`src/rtl/fetch_buffer_stage.sv`:
```
`default_nettype none
// ============================================================================
// Module   : fetch_buffer_stage
// Purpose  : Instruction-fetch stage sitting after the next-PC register.
//            Issues one synchronous instruction-memory read per accepted PC,
//            captures the returned word one cycle later, and queues
//            {pc, instr, misalign} in a small FIFO. Decode drains the FIFO
//            with a valid/ready handshake. A flush (redirect) empties the
//            FIFO and cancels the outstanding read.
// Ports    : clk          - clock, all state changes on rising edge
//            rst          - synchronous reset, active low
//            pc_in        - current PC from next-PC register
//            pc_hold      - next-PC must not advance (request not accepted)
//            flush        - redirect; drop buffered and in-flight fetches
//            imem_req     - instruction-memory read strobe
//            imem_addr    - instruction-memory read address
//            imem_rdata   - read data, valid one cycle after imem_req
//            id_valid     - FIFO head valid toward decode
//            id_ready     - decode accepts the head
//            id_pc        - head PC
//            id_pc_plus4  - head PC + 4 (wraps mod 2^32)
//            id_instr     - head instruction (0 for misaligned PCs)
//            id_misalign  - head PC not word aligned
// Revision : 1.0 - initial release
// ============================================================================
module fetch_buffer_stage #(
    parameter int BUF_DEPTH = 2
) (
    input  logic        clk,
    input  logic        rst,
    input  logic [31:0] pc_in,
    output logic        pc_hold,
    input  logic        flush,
    output logic        imem_req,
    output logic [31:0] imem_addr,
    input  logic [31:0] imem_rdata,
    output logic        id_valid,
    input  logic        id_ready,
    output logic [31:0] id_pc,
    output logic [31:0] id_pc_plus4,
    output logic [31:0] id_instr,
    output logic        id_misalign
);

    localparam int                 c_PTR_W     = (BUF_DEPTH > 1) ? $clog2(BUF_DEPTH) : 1;
    localparam int                 c_CNT_W     = $clog2(BUF_DEPTH + 1);
    localparam logic [c_CNT_W-1:0] c_DEPTH     = c_CNT_W'(BUF_DEPTH);
    localparam logic [c_CNT_W:0]   c_DEPTH_EXT = (c_CNT_W + 1)'(BUF_DEPTH);
    localparam logic [c_PTR_W-1:0] c_PTR_ONE   = c_PTR_W'(1);

    // FIFO storage (no reset: contents are only observed through a valid head)
    logic [31:0]        r_pc_q    [BUF_DEPTH];
    logic [31:0]        r_instr_q [BUF_DEPTH];
    logic               r_mis_q   [BUF_DEPTH];

    logic [c_PTR_W-1:0] r_rd_ptr;
    logic [c_PTR_W-1:0] r_wr_ptr;
    logic [c_CNT_W-1:0] r_count;

    // Outstanding memory read, answered on the next cycle
    logic               r_inflight;
    logic [31:0]        r_inflight_pc;
    logic               r_inflight_mis;

    logic               w_head_valid;
    logic               w_pop;
    logic               w_push;
    logic               w_issue;
    logic [c_CNT_W:0]   w_occ;

    assign w_head_valid = rst & (r_count != '0);
    assign w_pop        = w_head_valid & id_ready;

    // The read answer is captured only while no redirect/reset is killing it;
    // a flush in the answer cycle is covered here, a flush one cycle earlier
    // already cleared r_inflight.
    assign w_push       = rst & ~flush & r_inflight;

    // Occupancy after this cycle, counting the outstanding read as a reserved
    // slot. A new read is issued only if it is guaranteed a slot next cycle,
    // which is what makes a push into a full FIFO impossible.
    assign w_occ        = {1'b0, r_count}
                        + {{c_CNT_W{1'b0}}, r_inflight}
                        - {{c_CNT_W{1'b0}}, w_pop};
    assign w_issue      = rst & ~flush & (w_occ < c_DEPTH_EXT);

    assign imem_req     = w_issue;
    assign imem_addr    = pc_in;
    assign pc_hold      = ~w_issue;

    // Control state: reset and flush share one clearing path
    always_ff @(posedge clk) begin
        if (!rst || flush) begin
            r_count    <= '0;
            r_rd_ptr   <= '0;
            r_wr_ptr   <= '0;
            r_inflight <= 1'b0;
        end else begin
            if (w_push) begin
                r_wr_ptr <= r_wr_ptr + c_PTR_ONE;
            end
            if (w_pop) begin
                r_rd_ptr <= r_rd_ptr + c_PTR_ONE;
            end
            case ({w_push, w_pop})
                2'b10:   r_count <= r_count + 1'b1;
                2'b01:   r_count <= r_count - 1'b1;
                default: r_count <= r_count;
            endcase
            r_inflight <= w_issue;
        end
    end

    // Tag of the outstanding read; only meaningful while r_inflight is set
    always_ff @(posedge clk) begin
        if (w_issue) begin
            r_inflight_pc  <= pc_in;
            r_inflight_mis <= (pc_in[1:0] != 2'b00);
        end
    end

    // Misaligned fetches still perform the read but enqueue a nop (all zero)
    always_ff @(posedge clk) begin
        if (w_push) begin
            r_pc_q[r_wr_ptr]    <= r_inflight_pc;
            r_instr_q[r_wr_ptr] <= r_inflight_mis ? 32'h0000_0000 : imem_rdata;
            r_mis_q[r_wr_ptr]   <= r_inflight_mis;
        end
    end

`ifndef SYNTHESIS
    always_ff @(posedge clk) begin
        if (w_push) begin
            assert (r_count != c_DEPTH);
        end
    end
`endif

    assign id_valid    = w_head_valid;
    assign id_pc       = w_head_valid ? r_pc_q[r_rd_ptr]            : 32'h0000_0000;
    assign id_pc_plus4 = w_head_valid ? r_pc_q[r_rd_ptr] + 32'd4    : 32'h0000_0000;
    assign id_instr    = w_head_valid ? r_instr_q[r_rd_ptr]         : 32'h0000_0000;
    assign id_misalign = w_head_valid ? r_mis_q[r_rd_ptr]           : 1'b0;

endmodule
`default_nettype wire

```
`config.mk`:
```
export PLATFORM = asap7
export DESIGN_NAME = fetch_buffer_stage
export DESIGN_NICKNAME = d
export VERILOG_FILES = /design/src/rtl/fetch_buffer_stage.sv
export SDC_FILE = /design/constraint.sdc
export NUM_CORES = 1
export LEC_CHECK = 0
export BUFFER_PORTS_ARGS = -buffer_cell BUFx3_ASAP7_75t_R
export CAP_MARGIN = 30
export CORE_MARGIN = 2
export CORE_UTILIZATION = 25
export CORNER = TC
export DETAILED_ROUTE_END_ITERATION = 8
export HOLD_SLACK_MARGIN = 15.0
export SYNTH_ARGS = -nofsm -noshare
export SYNTH_HDL_FRONTEND = slang
export SYNTH_SLANG_ARGS = --single-unit
```
`constraint.sdc`:
```
# times in ps, capacitances in fF
create_clock -name clk -period 1000 [get_ports clk]
set_input_delay 300 -clock clk [delete_from_list [all_inputs] [get_ports clk]]
set_output_delay 300 -clock clk [all_outputs]
set_load 2 [all_outputs]
```
`asap7_excerpts/config.mk`:
```
# Excerpt of asap7/config.mk
# A value set with ?= is a default, which the design's own settings replace.
export DONT_USE_CELLS          = *x1p*_ASAP7* *xp*_ASAP7*
export DONT_USE_CELLS          += SDF* ICG*
export IO_PLACER_H             ?= M4
export IO_PLACER_V             ?= M5
export MIN_ROUTING_LAYER       ?= M2
export MIN_CLK_ROUTING_LAYER   ?= M4
export MAX_ROUTING_LAYER       ?= M7
```
`asap7_excerpts/tech.lef`:
```
# Excerpt of asap7/lef/asap7_tech_1x_201209.lef
LAYER M2
  TYPE ROUTING ;
  DIRECTION HORIZONTAL ;
  WIDTH 0.018 ;
  PITCH 0.045 0.036 ;
END M2
LAYER M3
  TYPE ROUTING ;
  DIRECTION VERTICAL ;
  PITCH 0.036 ;
  WIDTH 0.018 ;
END M3
LAYER M4
  TYPE ROUTING ;
  DIRECTION HORIZONTAL ;
  PITCH 0.048 ;
  WIDTH 0.024 ;
END M4
LAYER M5
  TYPE ROUTING ;
  DIRECTION VERTICAL ;
  PITCH 0.048 ;
  WIDTH 0.024 ;
END M5
LAYER M6
  TYPE ROUTING ;
  DIRECTION HORIZONTAL ;
  PITCH 0.064 ;
  WIDTH 0.032 ;
END M6
LAYER M7
  TYPE ROUTING ;
  DIRECTION VERTICAL ;
  PITCH 0.064 ;
  WIDTH 0.032 ;
  TYPE ROUTING ;
  DIRECTION VERTICAL ;
END M7
# Excerpt of asap7/lef/asap7sc7p5t_28_R_1x_220121a.lef
SITE asap7sc7p5t
  CLASS CORE ;
  SIZE 0.054 BY 0.270 ;
END asap7sc7p5t
```
`asap7_excerpts/setRC.tcl`:
```
# Excerpt of asap7/setRC.tcl
# kohm/um and fF/um, for estimates until the routed wires are extracted.
set_layer_rc -layer M2 -resistance 4.62311E-02 -capacitance 1.84542E-01
set_layer_rc -layer M3 -resistance 3.63251E-02 -capacitance 1.53955E-01
set_layer_rc -layer M4 -resistance 2.03083E-02 -capacitance 1.89434E-01
set_layer_rc -layer M5 -resistance 1.93005E-02 -capacitance 1.71593E-01
set_layer_rc -layer M6 -resistance 1.18619E-02 -capacitance 1.76146E-01
set_layer_rc -layer M7 -resistance 1.25311E-02 -capacitance 1.47030E-01
set_wire_rc -signal -resistance 3.23151E-02 -capacitance 1.73323E-01
set_wire_rc -clock -resistance 5.13971E-02 -capacitance 1.44549E-01
```
`asap7_excerpts/cells.lib`:
```
/* An excerpt, not the whole library; the values are those that the flow read. Cells: for some kinds
   of gate, the type with the most instances after synthesis of the first run. Some cells of the
   worst setup path after layout of the first run are included. Some of that path's arcs have their
   delay table, in full. Where several tables fit an arc's edges, the slowest sets its delay; tables
   that set no delay on this path are left out. The other tables are samples, cut to their first
   index points. All files have the units and conditions of the first. Other cells, attributes and
   tables are omitted. */
/* asap7/lib/NLDM/asap7sc7p5t_AO_RVT_TT_nldm_211120.lib.gz */
library (asap7sc7p5t_AO_RVT_TT_nldm_211120) {
  delay_model : table_lookup;
  capacitive_load_unit (1,ff);
  leakage_power_unit : "1pW";
  time_unit : "1ps";
  voltage_unit : "1V";
  input_threshold_pct_fall : 50;
  input_threshold_pct_rise : 50;
  nom_temperature : 25;
  nom_voltage : 0.7;
  output_threshold_pct_fall : 50;
  output_threshold_pct_rise : 50;
  slew_lower_threshold_pct_fall : 10;
  slew_lower_threshold_pct_rise : 10;
  slew_upper_threshold_pct_fall : 90;
  slew_upper_threshold_pct_rise : 90;
  operating_conditions (PVT_0P7V_25C) {
    process : 1;
    temperature : 25;
    voltage : 0.7;
  }
  lu_table_template (delay_template_7x7_x1) {
    variable_1 : input_net_transition;
    variable_2 : total_output_net_capacitance;
  }
  cell (AO21x1_ASAP7_75t_R) {
    area : 0.08748;
    leakage_power () {
      value : 121.333;
    }
    pin (Y) {
      direction : output;
      function : "(A1 * A2) + (B)";
      timing () {
        related_pin : "B";
        timing_sense : positive_unate;
        timing_type : combinational;
        when : "(!A1 * A2)";
        cell_fall (delay_template_7x7_x1) {
          index_1 ("5, 10, 20, 40, 80, 160, 320");
          index_2 ("0.72, 1.44, 2.88, 5.76, 11.52, 23.04, 46.08");
          values ( \
            "20.81, 23.8612, 29.1279, 38.7999, 57.5879, 94.9455, 169.559", \
            "22.0584, 25.1099, 30.3734, 40.0511, 58.8442, 96.2096, 170.819", \
            "24.6174, 27.6486, 32.9208, 42.6057, 61.4042, 98.7667, 173.379", \
            "28.9417, 32.0751, 37.433, 47.1668, 65.987, 103.329, 177.942", \
            "35.149, 38.4277, 43.9538, 53.8348, 72.8262, 110.203, 184.794", \
            "44.1108, 47.6239, 53.3742, 63.4855, 82.4563, 120.003, 194.66", \
            "57.3373, 61.3034, 67.5283, 77.9373, 96.9572, 134.506, 209.271" \
          );
        }
      }
    }
    pin (A1) {
      direction : input;
      capacitance : 0.556025;
      rise_capacitance : 0.556025;
      fall_capacitance : 0.547479;
    }
    pin (A2) {
      direction : input;
      capacitance : 0.57002;
      rise_capacitance : 0.57002;
      fall_capacitance : 0.56961;
    }
    pin (B) {
      direction : input;
      capacitance : 0.570737;
      rise_capacitance : 0.56451;
      fall_capacitance : 0.570737;
    }
  }
}
/* asap7/lib/NLDM/asap7sc7p5t_SEQ_RVT_TT_nldm_220123.lib */
library (asap7sc7p5t_SEQ_RVT_TT_nldm_220123) {
  power_lut_template (passive_power_template_7x1) {
    variable_1 : input_transition_time;
  }
  cell (DFFHQNx1_ASAP7_75t_R) {
    area : 0.2916;
    leakage_power () {
      value : 229.737;
    }
    pin (QN) {
      direction : output;
      function : "IQN";
    }
    pin (CLK) {
      direction : input;
      capacitance : 0.474736;
      rise_capacitance : 0.474467;
      fall_capacitance : 0.474736;
      internal_power () {
        when : "(!D * !QN)";
        fall_power (passive_power_template_7x1) {
          index_1 ("5, 10");
          values ( \
            "0.573837, 0.570405" \
          );
        }
      }
    }
    pin (D) {
      direction : input;
      capacitance : 0.558822;
      rise_capacitance : 0.558822;
      fall_capacitance : 0.555706;
    }
    ff (IQN,IQNN) {
      clocked_on : "CLK";
      next_state : "!D";
    }
  }
}
/* asap7/lib/NLDM/asap7sc7p5t_SIMPLE_RVT_TT_nldm_211120.lib.gz */
library (asap7sc7p5t_SIMPLE_RVT_TT_nldm_211120) {
  lu_table_template (delay_template_7x7_x1) {
    variable_1 : input_net_transition;
    variable_2 : total_output_net_capacitance;
  }
  cell (AND2x2_ASAP7_75t_R) {
    area : 0.08748;
    leakage_power () {
      value : 149.786;
    }
    pin (Y) {
      direction : output;
      function : "(A * B)";
    }
    pin (A) {
      direction : input;
      capacitance : 0.483326;
      rise_capacitance : 0.483326;
      fall_capacitance : 0.470103;
    }
    pin (B) {
      direction : input;
      capacitance : 0.526322;
      rise_capacitance : 0.526025;
      fall_capacitance : 0.526322;
    }
  }
  cell (OR5x1_ASAP7_75t_R) {
    area : 0.11664;
    pin (Y) {
      direction : output;
      function : "(A) + (B) + (C) + (D) + (E)";
      timing () {
        related_pin : "D";
        timing_sense : positive_unate;
        timing_type : combinational;
        cell_fall (delay_template_7x7_x1) {
          index_1 ("5, 10, 20, 40, 80, 160, 320");
          index_2 ("0.72, 1.44, 2.88, 5.76, 11.52, 23.04, 46.08");
          values ( \
            "44.6908, 49.2115, 56.4954, 68.3549, 88.8618, 127.063, 201.907", \
            "45.8259, 50.3696, 57.6235, 69.4994, 90.048, 128.197, 203.048", \
            "47.8468, 52.3726, 59.6515, 71.5095, 92.0576, 130.219, 205.047", \
            "51.3961, 55.9351, 63.1926, 75.0521, 95.6129, 133.757, 208.621", \
            "56.8545, 61.5112, 68.937, 80.9289, 101.544, 139.736, 214.59", \
            "64.6444, 69.4907, 77.1637, 89.4684, 110.467, 149.096, 224.027", \
            "76.0607, 81.3462, 89.5397, 102.439, 123.923, 162.694, 238.036" \
          );
        }
      }
    }
    pin (A) {
      direction : input;
      capacitance : 0.516661;
      rise_capacitance : 0.516661;
      fall_capacitance : 0.515297;
    }
    pin (B) {
      direction : input;
      capacitance : 0.469667;
      rise_capacitance : 0.458156;
      fall_capacitance : 0.469667;
    }
    pin (C) {
      direction : input;
      capacitance : 0.468006;
      rise_capacitance : 0.456165;
      fall_capacitance : 0.468006;
    }
    pin (D) {
      direction : input;
      capacitance : 0.468636;
      rise_capacitance : 0.457041;
      fall_capacitance : 0.468636;
    }
    pin (E) {
      direction : input;
      capacitance : 0.505944;
      rise_capacitance : 0.493509;
      fall_capacitance : 0.505944;
    }
  }
}
```
* Cells and area after synthesis of the first run, for the excerpt's cell types
Instances and area:
- DFFHQNx1 | number 169, area 49.280 um2
- AO21x1 | number 130, area 11.372 um2
- AND2x2 | number 116, area 10.148 um2
- OR5x1 | number 3, area 0.350 um2
- types not in the excerpt (21) | number 588, area 51.803 um2
- total | number 1006, area 122.953 um2

* Cell delays on the worst setup path of the routed design of the first run
Loads are pin plus wire capacitance. Wire resistance can move a delay away from a plain table lookup.
Launch: path type register to output, launch clock arrival 78.6 ps
Arc by arc:
- DFFHQNx2 | arc CLK -> QN, transitions rise -> fall, wire delay to the input 0.0 ps, slew at the input 13.3 ps, load capacitance 11.70 fF, arc delay 87.8 ps
- BUFx3 | arc A -> Y, transitions fall -> fall, wire delay to the input 2.8 ps, slew at the input 63.5 ps, load capacitance 30.24 fF, arc delay 61.1 ps
- AND2x2 | arc B -> Y, transitions fall -> fall, wire delay to the input 5.9 ps, slew at the input 83.7 ps, load capacitance 0.61 fF, arc delay 38.5 ps
- AO21x1 | arc B -> Y, transitions fall -> fall, wire delay to the input 0.0 ps, slew at the input 10.2 ps, load capacitance 4.19 fF, arc delay 34.4 ps
- OR5x1 | arc D -> Y, transitions fall -> fall, wire delay to the input 0.9 ps, slew at the input 35.8 ps, load capacitance 8.06 fF, arc delay 80.8 ps
- OR3x1 | arc B -> Y, transitions fall -> fall, wire delay to the input 3.7 ps, slew at the input 71.4 ps, load capacitance 8.93 fF, arc delay 71.0 ps
- OR4x1 | arc B -> Y, transitions fall -> fall, wire delay to the input 1.7 ps, slew at the input 71.0 ps, load capacitance 1.10 fF, arc delay 49.9 ps
- NAND2x1 | arc B -> Y, transitions fall -> rise, wire delay to the input 0.1 ps, slew at the input 18.7 ps, load capacitance 0.95 fF, arc delay 14.0 ps
- BUFx3 | arc A -> Y, transitions rise -> rise, wire delay to the input 0.1 ps, slew at the input 17.3 ps, load capacitance 2.38 fF, arc delay 21.0 ps
At the end point: data arrival time 552.6 ps, required time 700.0 ps, slack 147.4 ps

==> impl_results.rst, run 1 <==
.. list-table::
   :header-rows: 1

   * - Metric
     - Value
   * - Number of antenna cells inserted
     - 0
   * - Reg-to-reg slack, setup
     - 644 ps
   * - Post-Syn Area per Cell
     - 0.122 sq um
   * - Sum of routed wire length over all layers
     - 3.14 mm
   * - 1st-pass router iterations
     - 3
   * - Vias after detailed routing
     - 8781
   * - Wire length of the first global-routing pass
     - 4.67 mm
   * - DRC violation count after routing
     - 0
   * - Worst slew margin relative to its limit
     - 0.223
   * - Placeable core area
     - 483 sq um
   * - Clock tree from TritonCTS
     - built
   * - Required time of the critical path
     - 700 ps
   * - Max-capacitance violation count
     - 0
   * - Vias per Instance
     - 6.74
   * - Overall track demand over capacity in global routing
     - 0.0552
   * - R2R depth
     - 4
   * - Clock sink count
     - 169
   * - Peak supply drop
     - 0.00139 V
   * - Global route total overflow
     - 0
   * - Height of the chip
     - 26.2 um
   * - Maximum fanout along the worst path
     - 40
   * - Pin count of the biggest net entering global routing
     - 70
   * - Number of nets in the synthesized netlist
     - 1074
   * - Number of instances in the synthesized netlist
     - 1006
   * - Cell type with the highest aggregate area in the netlist
     - DFFHQNx1
   * - Final setup violation count
     - 0
   * - Post-route non-filler standard cell count
     - 1303
   * - Share of post-route cells with drive strength above 1
     - 0.403
   * - Post-cts gate resize count
     - 0
   * - Relative area change from synthesis to final layout
     - 19.8%
   * - Library cell used as clock root buffer
     - BUFx8
   * - Vias in the first global route
     - 8285
   * - Warnings from Yosys
     - 1
   * - WL per Instance
     - 2.41 um
   * - Count of final hold-check violations
     - 0
   * - Total negative setup slack
     - 0 ps
   * - Die width
     - 26.2 um
   * - Type of the setup path with the least slack
     - reg2out
   * - Share of Yosys cell area claimed by the top area cell type
     - 0.401
   * - Distinct cell type count after synthesis
     - 25
   * - Cell total after placement
     - 1270
   * - Worst Clk Skew
     - 6.65 ps
   * - Minimum clock period after layout
     - 853 ps
   * - Count of standard-cell rows
     - 81
   * - Hold Path Origin
     - r_inflight_pc[8]$_DFFE_PP_
   * - Worst min-delay path endpoint
     - r_pc_q[1][8]$_DFFE_PP_
   * - Maximum root-to-sink buffer count
     - 2
   * - Leading cell types by total area after synthesis
     - DFFHQNx1 (40%), AO21x1 (9.2%), AND2x2 (8.3%)
   * - Endpoint of the worst register-to-register path
     - r_pc_q[1][1]$_DFFE_PP_
   * - Filler cell count
     - 2176
   * - Die area
     - 685 sq um
   * - Critical path startpoint category
     - flop
   * - Final slew viol count
     - 0
   * - Main synth FF type
     - DFFHQNx1
   * - I/O pin count
     - 200
   * - Post-CTS Hold Fix Bufs
     - 0
   * - Maximum clock frequency
     - 1170 MHz
   * - Hold Slack
     - 56.2 ps
   * - FF+latch area
     - 49.3 sq um
   * - Slew @ Worst Pin
     - 249 ps
   * - Kind of capture point of the worst setup path
     - output port
   * - Final worst path period share
     - 0.853
   * - Clock buffer count from CTS
     - 17
   * - Iteration-0 DRC Markers
     - 152
   * - Final net count
     - 1196
   * - Total standard cell area after synthesis
     - 123 sq um
   * - Power density relative to cell area
     - 4360 nW/um^2
   * - Critical register-to-register path startpoint
     - r_inflight$_SDFF_PP0_
   * - Initial Util
     - 0.255
   * - Type of the worst min-delay path
     - reg2reg
   * - Multi-input combinational cell area
     - 61.9 sq um
   * - Antenna viol nets, final
     - 0
   * - Estimated wirelength of the detail-placed design
     - 2.21 mm
   * - Worst hold path stage count
     - 1
   * - Most frequent cell after synthesis
     - DFFHQNx1
   * - Weighted congestion at the end of routability-driven global placement
     - 0.522
   * - Leakage
     - 150 nW
   * - Run status
     - finished clean
   * - Clock latency on the worst-skew pair
     - 80 ps
   * - Post-synthesis sequential area ratio
     - 0.401
   * - Clock-pin slew on the worst setup and hold paths
     - 13 ps
   * - Crit path DAT
     - 553 ps
   * - Synth Register Bits
     - 169
   * - Proportion of synthesized flip-flops having asynchronous set or reset
     - 0
   * - Ranking of synthesized cells by instance count
     - DFFHQNx1 (169), AO21x1 (130), AND2x2 (116)
   * - Count of buffers inserted at the top-level ports
     - 199
   * - Setup repair after global routing missed its margin
     - no
   * - Number of levels the H-tree was split into
     - 4
   * - Setup repair bufs after CTS
     - 0
## flip-flops by register name, summed over array words and instances, names as in the netlist, named ones only
name	cells
r_wr_ptr	1
r_instr_q	64
r_pc_q	64
r_inflight_mis	1
r_rd_ptr	1
r_inflight_pc	32
r_mis_q	2
r_count	2
r_inflight	1
## kinds of logic (layout without fill, tap and decap cells)
| group | after synthesis | in the layout | synth area share |
|---|---|---|---|
| AND/OR/NAND/NOR | 364 | 364 | 0.261 |
| AO/OA/AOI/OAI | 259 | 259 | 0.213 |
| buffers and inverters | 192 | 327 | 0.0957 |
| flip-flops | 169 | 169 | 0.401 |
| XOR/XNOR | 22 | 22 | 0.0287 |
## power breakdown
group / leakage (nW) / total [mW] / switching, mW / internal [mW]
combinational: 100 / 0.129 / 0.0570 / 0.0719
sequential: 37.9 / 0.263 / 0.0196 / 0.244
clock: 12.3 / 0.249 / 0.0909 / 0.158
## routing by layer
metal	vias up	wire length (um)	GRT usage
M4	158	273	0.0230
M5	0	210	0.0263
M6	0	0	0
M7	-	0	0
M3	434	1400	0.103
M2	4669	1260	0.119
M1	3520	-	-
## worst max-delay path: stages, from the launching register on
cell and delay (ps):
DFFHQNx2 88, BUFx3 61, AND2x2 39, AO21x1 34
OR5x1 81, OR3x1 71, OR4x1 50, NAND2x1 14
BUFx3 21
## how the worst max path moves through the flow
| stage | endpoint | slack, ps |
|---|---|---|
| finish | id_pc_plus4[26] | 147 |
| global route | id_pc_plus4[26] | 122 |
| CTS | id_pc_plus4[26] | 140 |
| detailed placement | id_pc_plus4[3] | 153 |
| global placement | id_pc_plus4[3] | 155 |
| floorplan | id_pc_plus4[0] | 210 |
## layout by cell type (no fill, tap or decap), types with 19 or more instances in the layout
cell type and count:
AND3x1 69, NAND2x1 48, NOR2x1 65, OR3x1 31
OA21x2 19, OA211x2 36, BUFx3 207, DFFHQNx1 167
AO21x1 129, AOI21x1 63, AND2x2 116, INVx1 82
## area by class of cell
type | count | area share
Multi-Input combinational cell | 645 | 0.421
Sequential cell | 169 | 0.335
Timing Repair Buffer | 211 | 0.130
Clock buffer | 24 | 0.0490
Tap cell | 162 | 0.0321
Inverter | 84 | 0.0253
Clock inverter | 8 | 0.00812
## metrics by stage
stage | total power, mW | area (sq um) | utilization | worst slack (ps)
floorplan | 0.376 | 123 | - | 210
global placement | 0.398 | 138 | 0.286 | 155
detailed placement | 0.399 | 138 | 0.287 | 153
CTS | 0.647 | 147 | 0.304 | 140
global route | 0.660 | 147 | 0.305 | 122
finish | 0.641 | 147 | 0.305 | 147
Note: power is estimated with default switching activity, not from simulation.
==> inputs of run 2 (changes only) <==
--- a/config.mk
+++ b/config.mk
@@ -12,6 +12,7 @@
 export CORNER = TC
 export DETAILED_ROUTE_END_ITERATION = 8
 export HOLD_SLACK_MARGIN = 15.0
+export PLACE_DENSITY = 0.54
 export SYNTH_ARGS = -nofsm -noshare
 export SYNTH_HDL_FRONTEND = slang
 export SYNTH_SLANG_ARGS = --single-unit
==> impl_results.rst, run 2 (synthesized netlist as in run 1, its figures left out) <==
.. list-table::
   :header-rows: 1

   * - Metric
     - Value
   * - Type of the worst min-delay path
     - reg2reg
   * - Worst Clk Skew
     - 6.47 ps
   * - Count of standard-cell rows
     - 81
   * - Crit path DAT
     - 581 ps
   * - Filler cell count
     - 2203
   * - Pre-CTS WS
     - 161 ps
   * - M4 layer wire length in the routed design
     - 259 um
   * - Clock latency on the worst-skew pair
     - 81 ps
   * - Cells traversed along the worst timing path
     - INVx3, AO21x1, OR5x1, OR3x1, OR4x1, NAND2x1, BUFx3
   * - Final net count
     - 1195
   * - Maximum root-to-sink buffer count
     - 2
   * - Initial Util
     - 0.255
   * - Slew @ Worst Pin
     - 281 ps
   * - Maximum clock frequency
     - 1130 MHz
   * - Setup repair after global routing missed its margin
     - no
   * - Multi-input combinational cell area
     - 61.9 sq um
   * - Die width
     - 26.2 um
   * - Share of post-route cells with drive strength above 1
     - 0.403
   * - Estimated wirelength of the detail-placed design
     - 2.30 mm
   * - Slowest CP cell
     - DFFHQNx2
   * - Power density relative to cell area
     - 4240 nW/um^2
   * - Clock buffer count from CTS
     - 17
   * - Overall track demand over capacity in global routing
     - 0.0569
   * - Core utilization of the finished layout
     - 0.300
   * - Sum of routed wire length over all layers
     - 3.21 mm
   * - Clock-pin slew on the worst setup and hold paths
     - 14 ps
   * - Most used cells in the layout excluding fill and tap cells
     - BUFx3 (209), DFFHQNx1 (167), AO21x1 (129)
   * - Vias in the first global route
     - 8181
   * - Max-capacitance violation count
     - 0
   * - Relative area change from synthesis to final layout
     - 18.0%
   * - Critical path startpoint category
     - flop
   * - Iteration-0 DRC Markers
     - 117
   * - Antenna viol nets, final
     - 0
   * - Most common cell after layout, fill and taps aside
     - BUFx3
   * - Routed wl M3
     - 1.47 mm
   * - Count of buffers inserted at the top-level ports
     - 199
   * - 1st-pass router iterations
     - 4
   * - FF+latch area
     - 49.3 sq um
   * - Total negative setup slack
     - 0 ps
   * - Number of antenna cells inserted
     - 0
   * - Height of the chip
     - 26.2 um
   * - Delay contributed by the slowest stage of the critical path
     - 97 ps
   * - Post-CTS Hold Fix Bufs
     - 0
   * - Pin count of the biggest net entering global routing
     - 66
   * - Wire length of the first global-routing pass
     - 4.77 mm
   * - Final setup violation count
     - 0
   * - Type of the setup path with the least slack
     - reg2out
   * - Vias after detailed routing
     - 8800
   * - Run status
     - finished clean
   * - Top delay family on crit path
     - simple AND/OR/NAND/NOR gates
   * - Clock tree from TritonCTS
     - built
   * - Number of levels the H-tree was split into
     - 4
   * - Routed M2 length
     - 1.29 mm
   * - Placeable core area
     - 483 sq um
   * - Count of final hold-check violations
     - 0
   * - Worst slew margin relative to its limit
     - 0.122
   * - Largest registers ranked by flip-flop count
     - r_instr_q (64), r_pc_q (64), r_inflight_pc (32)
   * - Final worst path period share
     - 0.881
   * - Peak supply drop
     - 0.00141 V
   * - Library cell used as clock root buffer
     - BUFx8
   * - Required time of the critical path
     - 700 ps
   * - Kind of capture point of the worst setup path
     - output port
   * - Vias per Instance
     - 6.76
   * - Worst-case setup margin in the final layout
     - 119 ps
   * - Minimum clock period after layout
     - 881 ps
   * - Weighted congestion at the end of routability-driven global placement
     - 0.533
   * - Post-cts gate resize count
     - 0
   * - Final slew viol count
     - 0
   * - Maximum fanout along the worst path
     - 44
   * - Post-route non-filler standard cell count
     - 1302
   * - Critical path buffer and inverter count
     - 2
   * - Leakage
     - 146 nW
   * - Die area
     - 685 sq um
   * - Setup repair bufs after CTS
     - 0
   * - Cell total after placement
     - 1270
   * - I/O pin count
     - 200
   * - WL per Instance
     - 2.47 um
   * - DRC violation count after routing
     - 0
   * - Global route total overflow
     - 0
   * - Clock sink count
     - 169
## run 2: where the power goes
part,total (mW),switching [mW],internal [mW]
sequential,0.266,0.0224,0.244
clock,0.222,0.0861,0.135
combinational,0.128,0.0552,0.0724
total,0.616,0.164,0.452
## run 2: final timing paths
path	start	end	slack, ps	cells after the start
min	r_inflight_pc[20]$_DFFE_PP_	r_pc_q[0][20]$_DFFE_PP_	55	1
max reg2reg	r_count[0]$_SDFFE_PP0P_	r_inflight_pc[20]$_DFFE_PP_	643	6
max	flop	id_pc_plus4[30]	119	7
min reg2reg	r_inflight_pc[20]$_DFFE_PP_	r_pc_q[0][20]$_DFFE_PP_	55	1
## run 2: through the flow
step           area (sq um)  power, mW  hold slack (ps)
2_1_floorplan           123      0.376             58.4
3_3_place_gp            138      0.400             60.5
3_5_place_dp            138      0.401             60.5
4_1_cts                 145      0.621             55.5
5_1_grt                 145      0.635             57.2
6_report                145      0.616             54.5
## run 2: layout make-up
cell class | instances | share of cell area
well taps | 162 | 0.0326
repair buffers | 210 | 0.127
inverters | 84 | 0.0256
multi-input cells | 645 | 0.427
clock buffers | 26 | 0.0445
clock inverters | 6 | 0.00322
flip-flops and latches | 169 | 0.340
## run 2: routing by layer
| metal | track usage | part of all wire |
|---|---|---|
| M2 | 0.120 | 0.40 |
| M3 | 0.108 | 0.46 |
| M4 | 0.0265 | 0.081 |
| M5 | 0.0249 | 0.062 |
| M6 | 0 | 0 |
| M7 | 0 | 0 |
==> inputs of run 3 (changes only) <==
--- a/config.mk
+++ b/config.mk
@@ -5,12 +5,15 @@
 export SDC_FILE = /design/constraint.sdc
 export NUM_CORES = 1
 export LEC_CHECK = 0
+export ABC_CLOCK_PERIOD_IN_PS = 1000
 export BUFFER_PORTS_ARGS = -buffer_cell BUFx3_ASAP7_75t_R
 export CAP_MARGIN = 30
+export CORE_ASPECT_RATIO = 0.9
 export CORE_MARGIN = 2
 export CORE_UTILIZATION = 25
 export CORNER = TC
 export DETAILED_ROUTE_END_ITERATION = 8
+export GPL_ROUTABILITY_DRIVEN = 0
 export HOLD_SLACK_MARGIN = 15.0
 export PLACE_DENSITY = 0.54
 export SYNTH_ARGS = -nofsm -noshare
==> impl_results.rst, run 3 (synthesized netlist as in run 1, its figures left out) <==
.. list-table::
   :header-rows: 1

   * - Metric
     - Value
   * - Run status
     - finished clean
   * - Initial Util
     - 0.254
   * - Most repeated library cell on the critical path
     - BUFx3
   * - Minimum clock period after layout
     - 875 ps
   * - Relative area change from synthesis to final layout
     - 18.5%
   * - Placeable core area
     - 484 sq um
   * - Global route total overflow
     - 0
   * - WL per Instance
     - 2.44 um
   * - Share of post-route cells with drive strength above 1
     - 0.402
   * - 1st-pass router iterations
     - 4
   * - Type of the worst min-delay path
     - reg2reg
   * - Count of final hold-check violations
     - 0
   * - Setup repair bufs after CTS
     - 0
   * - I/O pin count
     - 200
   * - Filler cell count
     - 2213
   * - Final net count
     - 1194
   * - Cells traversed along the worst timing path
     - BUFx3, INVx1, AO21x2, INVx2, BUFx3, AND2x2, AO21x1, BUFx3
   * - Final worst path period share
     - 0.875
   * - Wire length of the first global-routing pass
     - 4.68 mm
   * - Library cell used as clock root buffer
     - BUFx8
   * - Setup repair after global routing missed its margin
     - no
   * - Clock-pin slew on the worst setup and hold paths
     - 13 ps
   * - Count of buffers inserted at the top-level ports
     - 199
   * - Sum of routed wire length over all layers
     - 3.15 mm
   * - Slowest CP cell
     - INVx2
   * - Clock tree from TritonCTS
     - built
   * - Worst Clk Skew
     - 5.97 ps
   * - Count of standard-cell rows
     - 77
   * - Die width
     - 27.4 um
   * - Maximum clock frequency
     - 1140 MHz
   * - Die area
     - 685 sq um
   * - Type of the setup path with the least slack
     - in2out
   * - Leakage
     - 147 nW
   * - Vias per Instance
     - 6.73
   * - Overall track demand over capacity in global routing
     - 0.0551
   * - Total negative setup slack
     - 0 ps
   * - Height of the chip
     - 25.0 um
   * - Power density relative to cell area
     - 4350 nW/um^2
   * - Cell total after placement
     - 1261
   * - Largest registers ranked by flip-flop count
     - r_instr_q (64), r_pc_q (64), r_inflight_pc (32)
   * - Kind of capture point of the worst setup path
     - output port
   * - Max-capacitance violation count
     - 0
   * - Multi-input combinational cell area
     - 61.9 sq um
   * - Worst slew margin relative to its limit
     - 0.0255
   * - Clock buffer count from CTS
     - 17
   * - Pin count of the biggest net entering global routing
     - 83
   * - Post-route non-filler standard cell count
     - 1293
   * - Most used cells in the layout excluding fill and tap cells
     - BUFx3 (207), DFFHQNx1 (167), AO21x1 (129)
   * - Estimated wirelength of the detail-placed design
     - 2.23 mm
   * - Crit path DAT
     - 575 ps
   * - Maximum root-to-sink buffer count
     - 2
   * - Core utilization of the finished layout
     - 0.301
   * - Post-CTS Hold Fix Bufs
     - 0
   * - Final slew viol count
     - 0
   * - Number of antenna cells inserted
     - 0
   * - Antenna viol nets, final
     - 0
   * - Routed M2 length
     - 1.33 mm
   * - Maximum fanout along the worst path
     - 39
   * - Clock sink count
     - 169
   * - Routed wl M3
     - 1.39 mm
   * - Vias after detailed routing
     - 8702
   * - Required time of the critical path
     - 700 ps
   * - Critical path startpoint category
     - primary input
   * - Clock latency on the worst-skew pair
     - 80 ps
   * - DRC violation count after routing
     - 0
   * - Final setup violation count
     - 0
   * - Peak supply drop
     - 0.00120 V
   * - Iteration-0 DRC Markers
     - 170
   * - Most common cell after layout, fill and taps aside
     - BUFx3
   * - Delay contributed by the slowest stage of the critical path
     - 73 ps
   * - FF+latch area
     - 49.3 sq um
   * - Slew @ Worst Pin
     - 312 ps
   * - Vias in the first global route
     - 8086
   * - Post-cts gate resize count
     - 0
   * - Number of levels the H-tree was split into
     - 4
   * - M4 layer wire length in the routed design
     - 230 um
## run 3: cell count changes in the layout (fill, tap and decap cells not counted), sizes merged
cell     delta
CKINVDC     +1
INV         -2
## run 3: path summary, 6_finish.rpt
kind	cells past startpoint	from	to	slack, ps
worst min register to register	1	r_inflight_pc[20]$_DFFE_PP_	r_pc_q[1][20]$_DFFE_PP_	56
worst min-delay path	1	r_inflight_pc[20]$_DFFE_PP_	r_pc_q[1][20]$_DFFE_PP_	56
worst max-delay path	8	rst	id_pc_plus4[31]	125
worst max register to register	5	r_inflight$_SDFF_PP0_	r_instr_q[1][28]$_DFFE_PP_	645
## run 3: through the flow
stage	setup WS [ps]	hold slack [ps]	instance area (sq um)	total power [mW]
floorplan	210	58.4	123	0.376
global placement	123	59.8	138	0.401
detailed placement	119	60.2	138	0.401
CTS	119	56.0	146	0.640
global route	101	58.0	146	0.654
finish	125	55.8	146	0.634
## run 3: critical path, delay by kind of cell
family	cells	cell delay (ps)
buf+inv	5	177
simple gates	1	27
compound gates	2	64
## run 3: cell type report
class | instances | area share
tap | 154 | 0.0308
inverter | 84 | 0.0255
multi-input combinational | 645 | 0.425
clock buffer | 27 | 0.0493
sequential | 169 | 0.338
timing repair buffer | 209 | 0.126
clock inverter | 5 | 0.00460
## run 3: per-layer routing
| layer | global-route usage | part of all wire | vias to the layer above |
|---|---|---|---|
| M1 | - | - | 3516 |
| M7 | 0 | 0 | - |
| M4 | 0.0221 | 0.073 | 165 |
| M6 | 0 | 0 | 0 |
| M2 | 0.122 | 0.42 | 4573 |
| M5 | 0.0239 | 0.065 | 0 |
| M3 | 0.103 | 0.44 | 448 |
## run 3: power by group
group          internal, mW  switching, mW
clock network         0.153         0.0872
registers             0.244         0.0220
logic                0.0726         0.0556
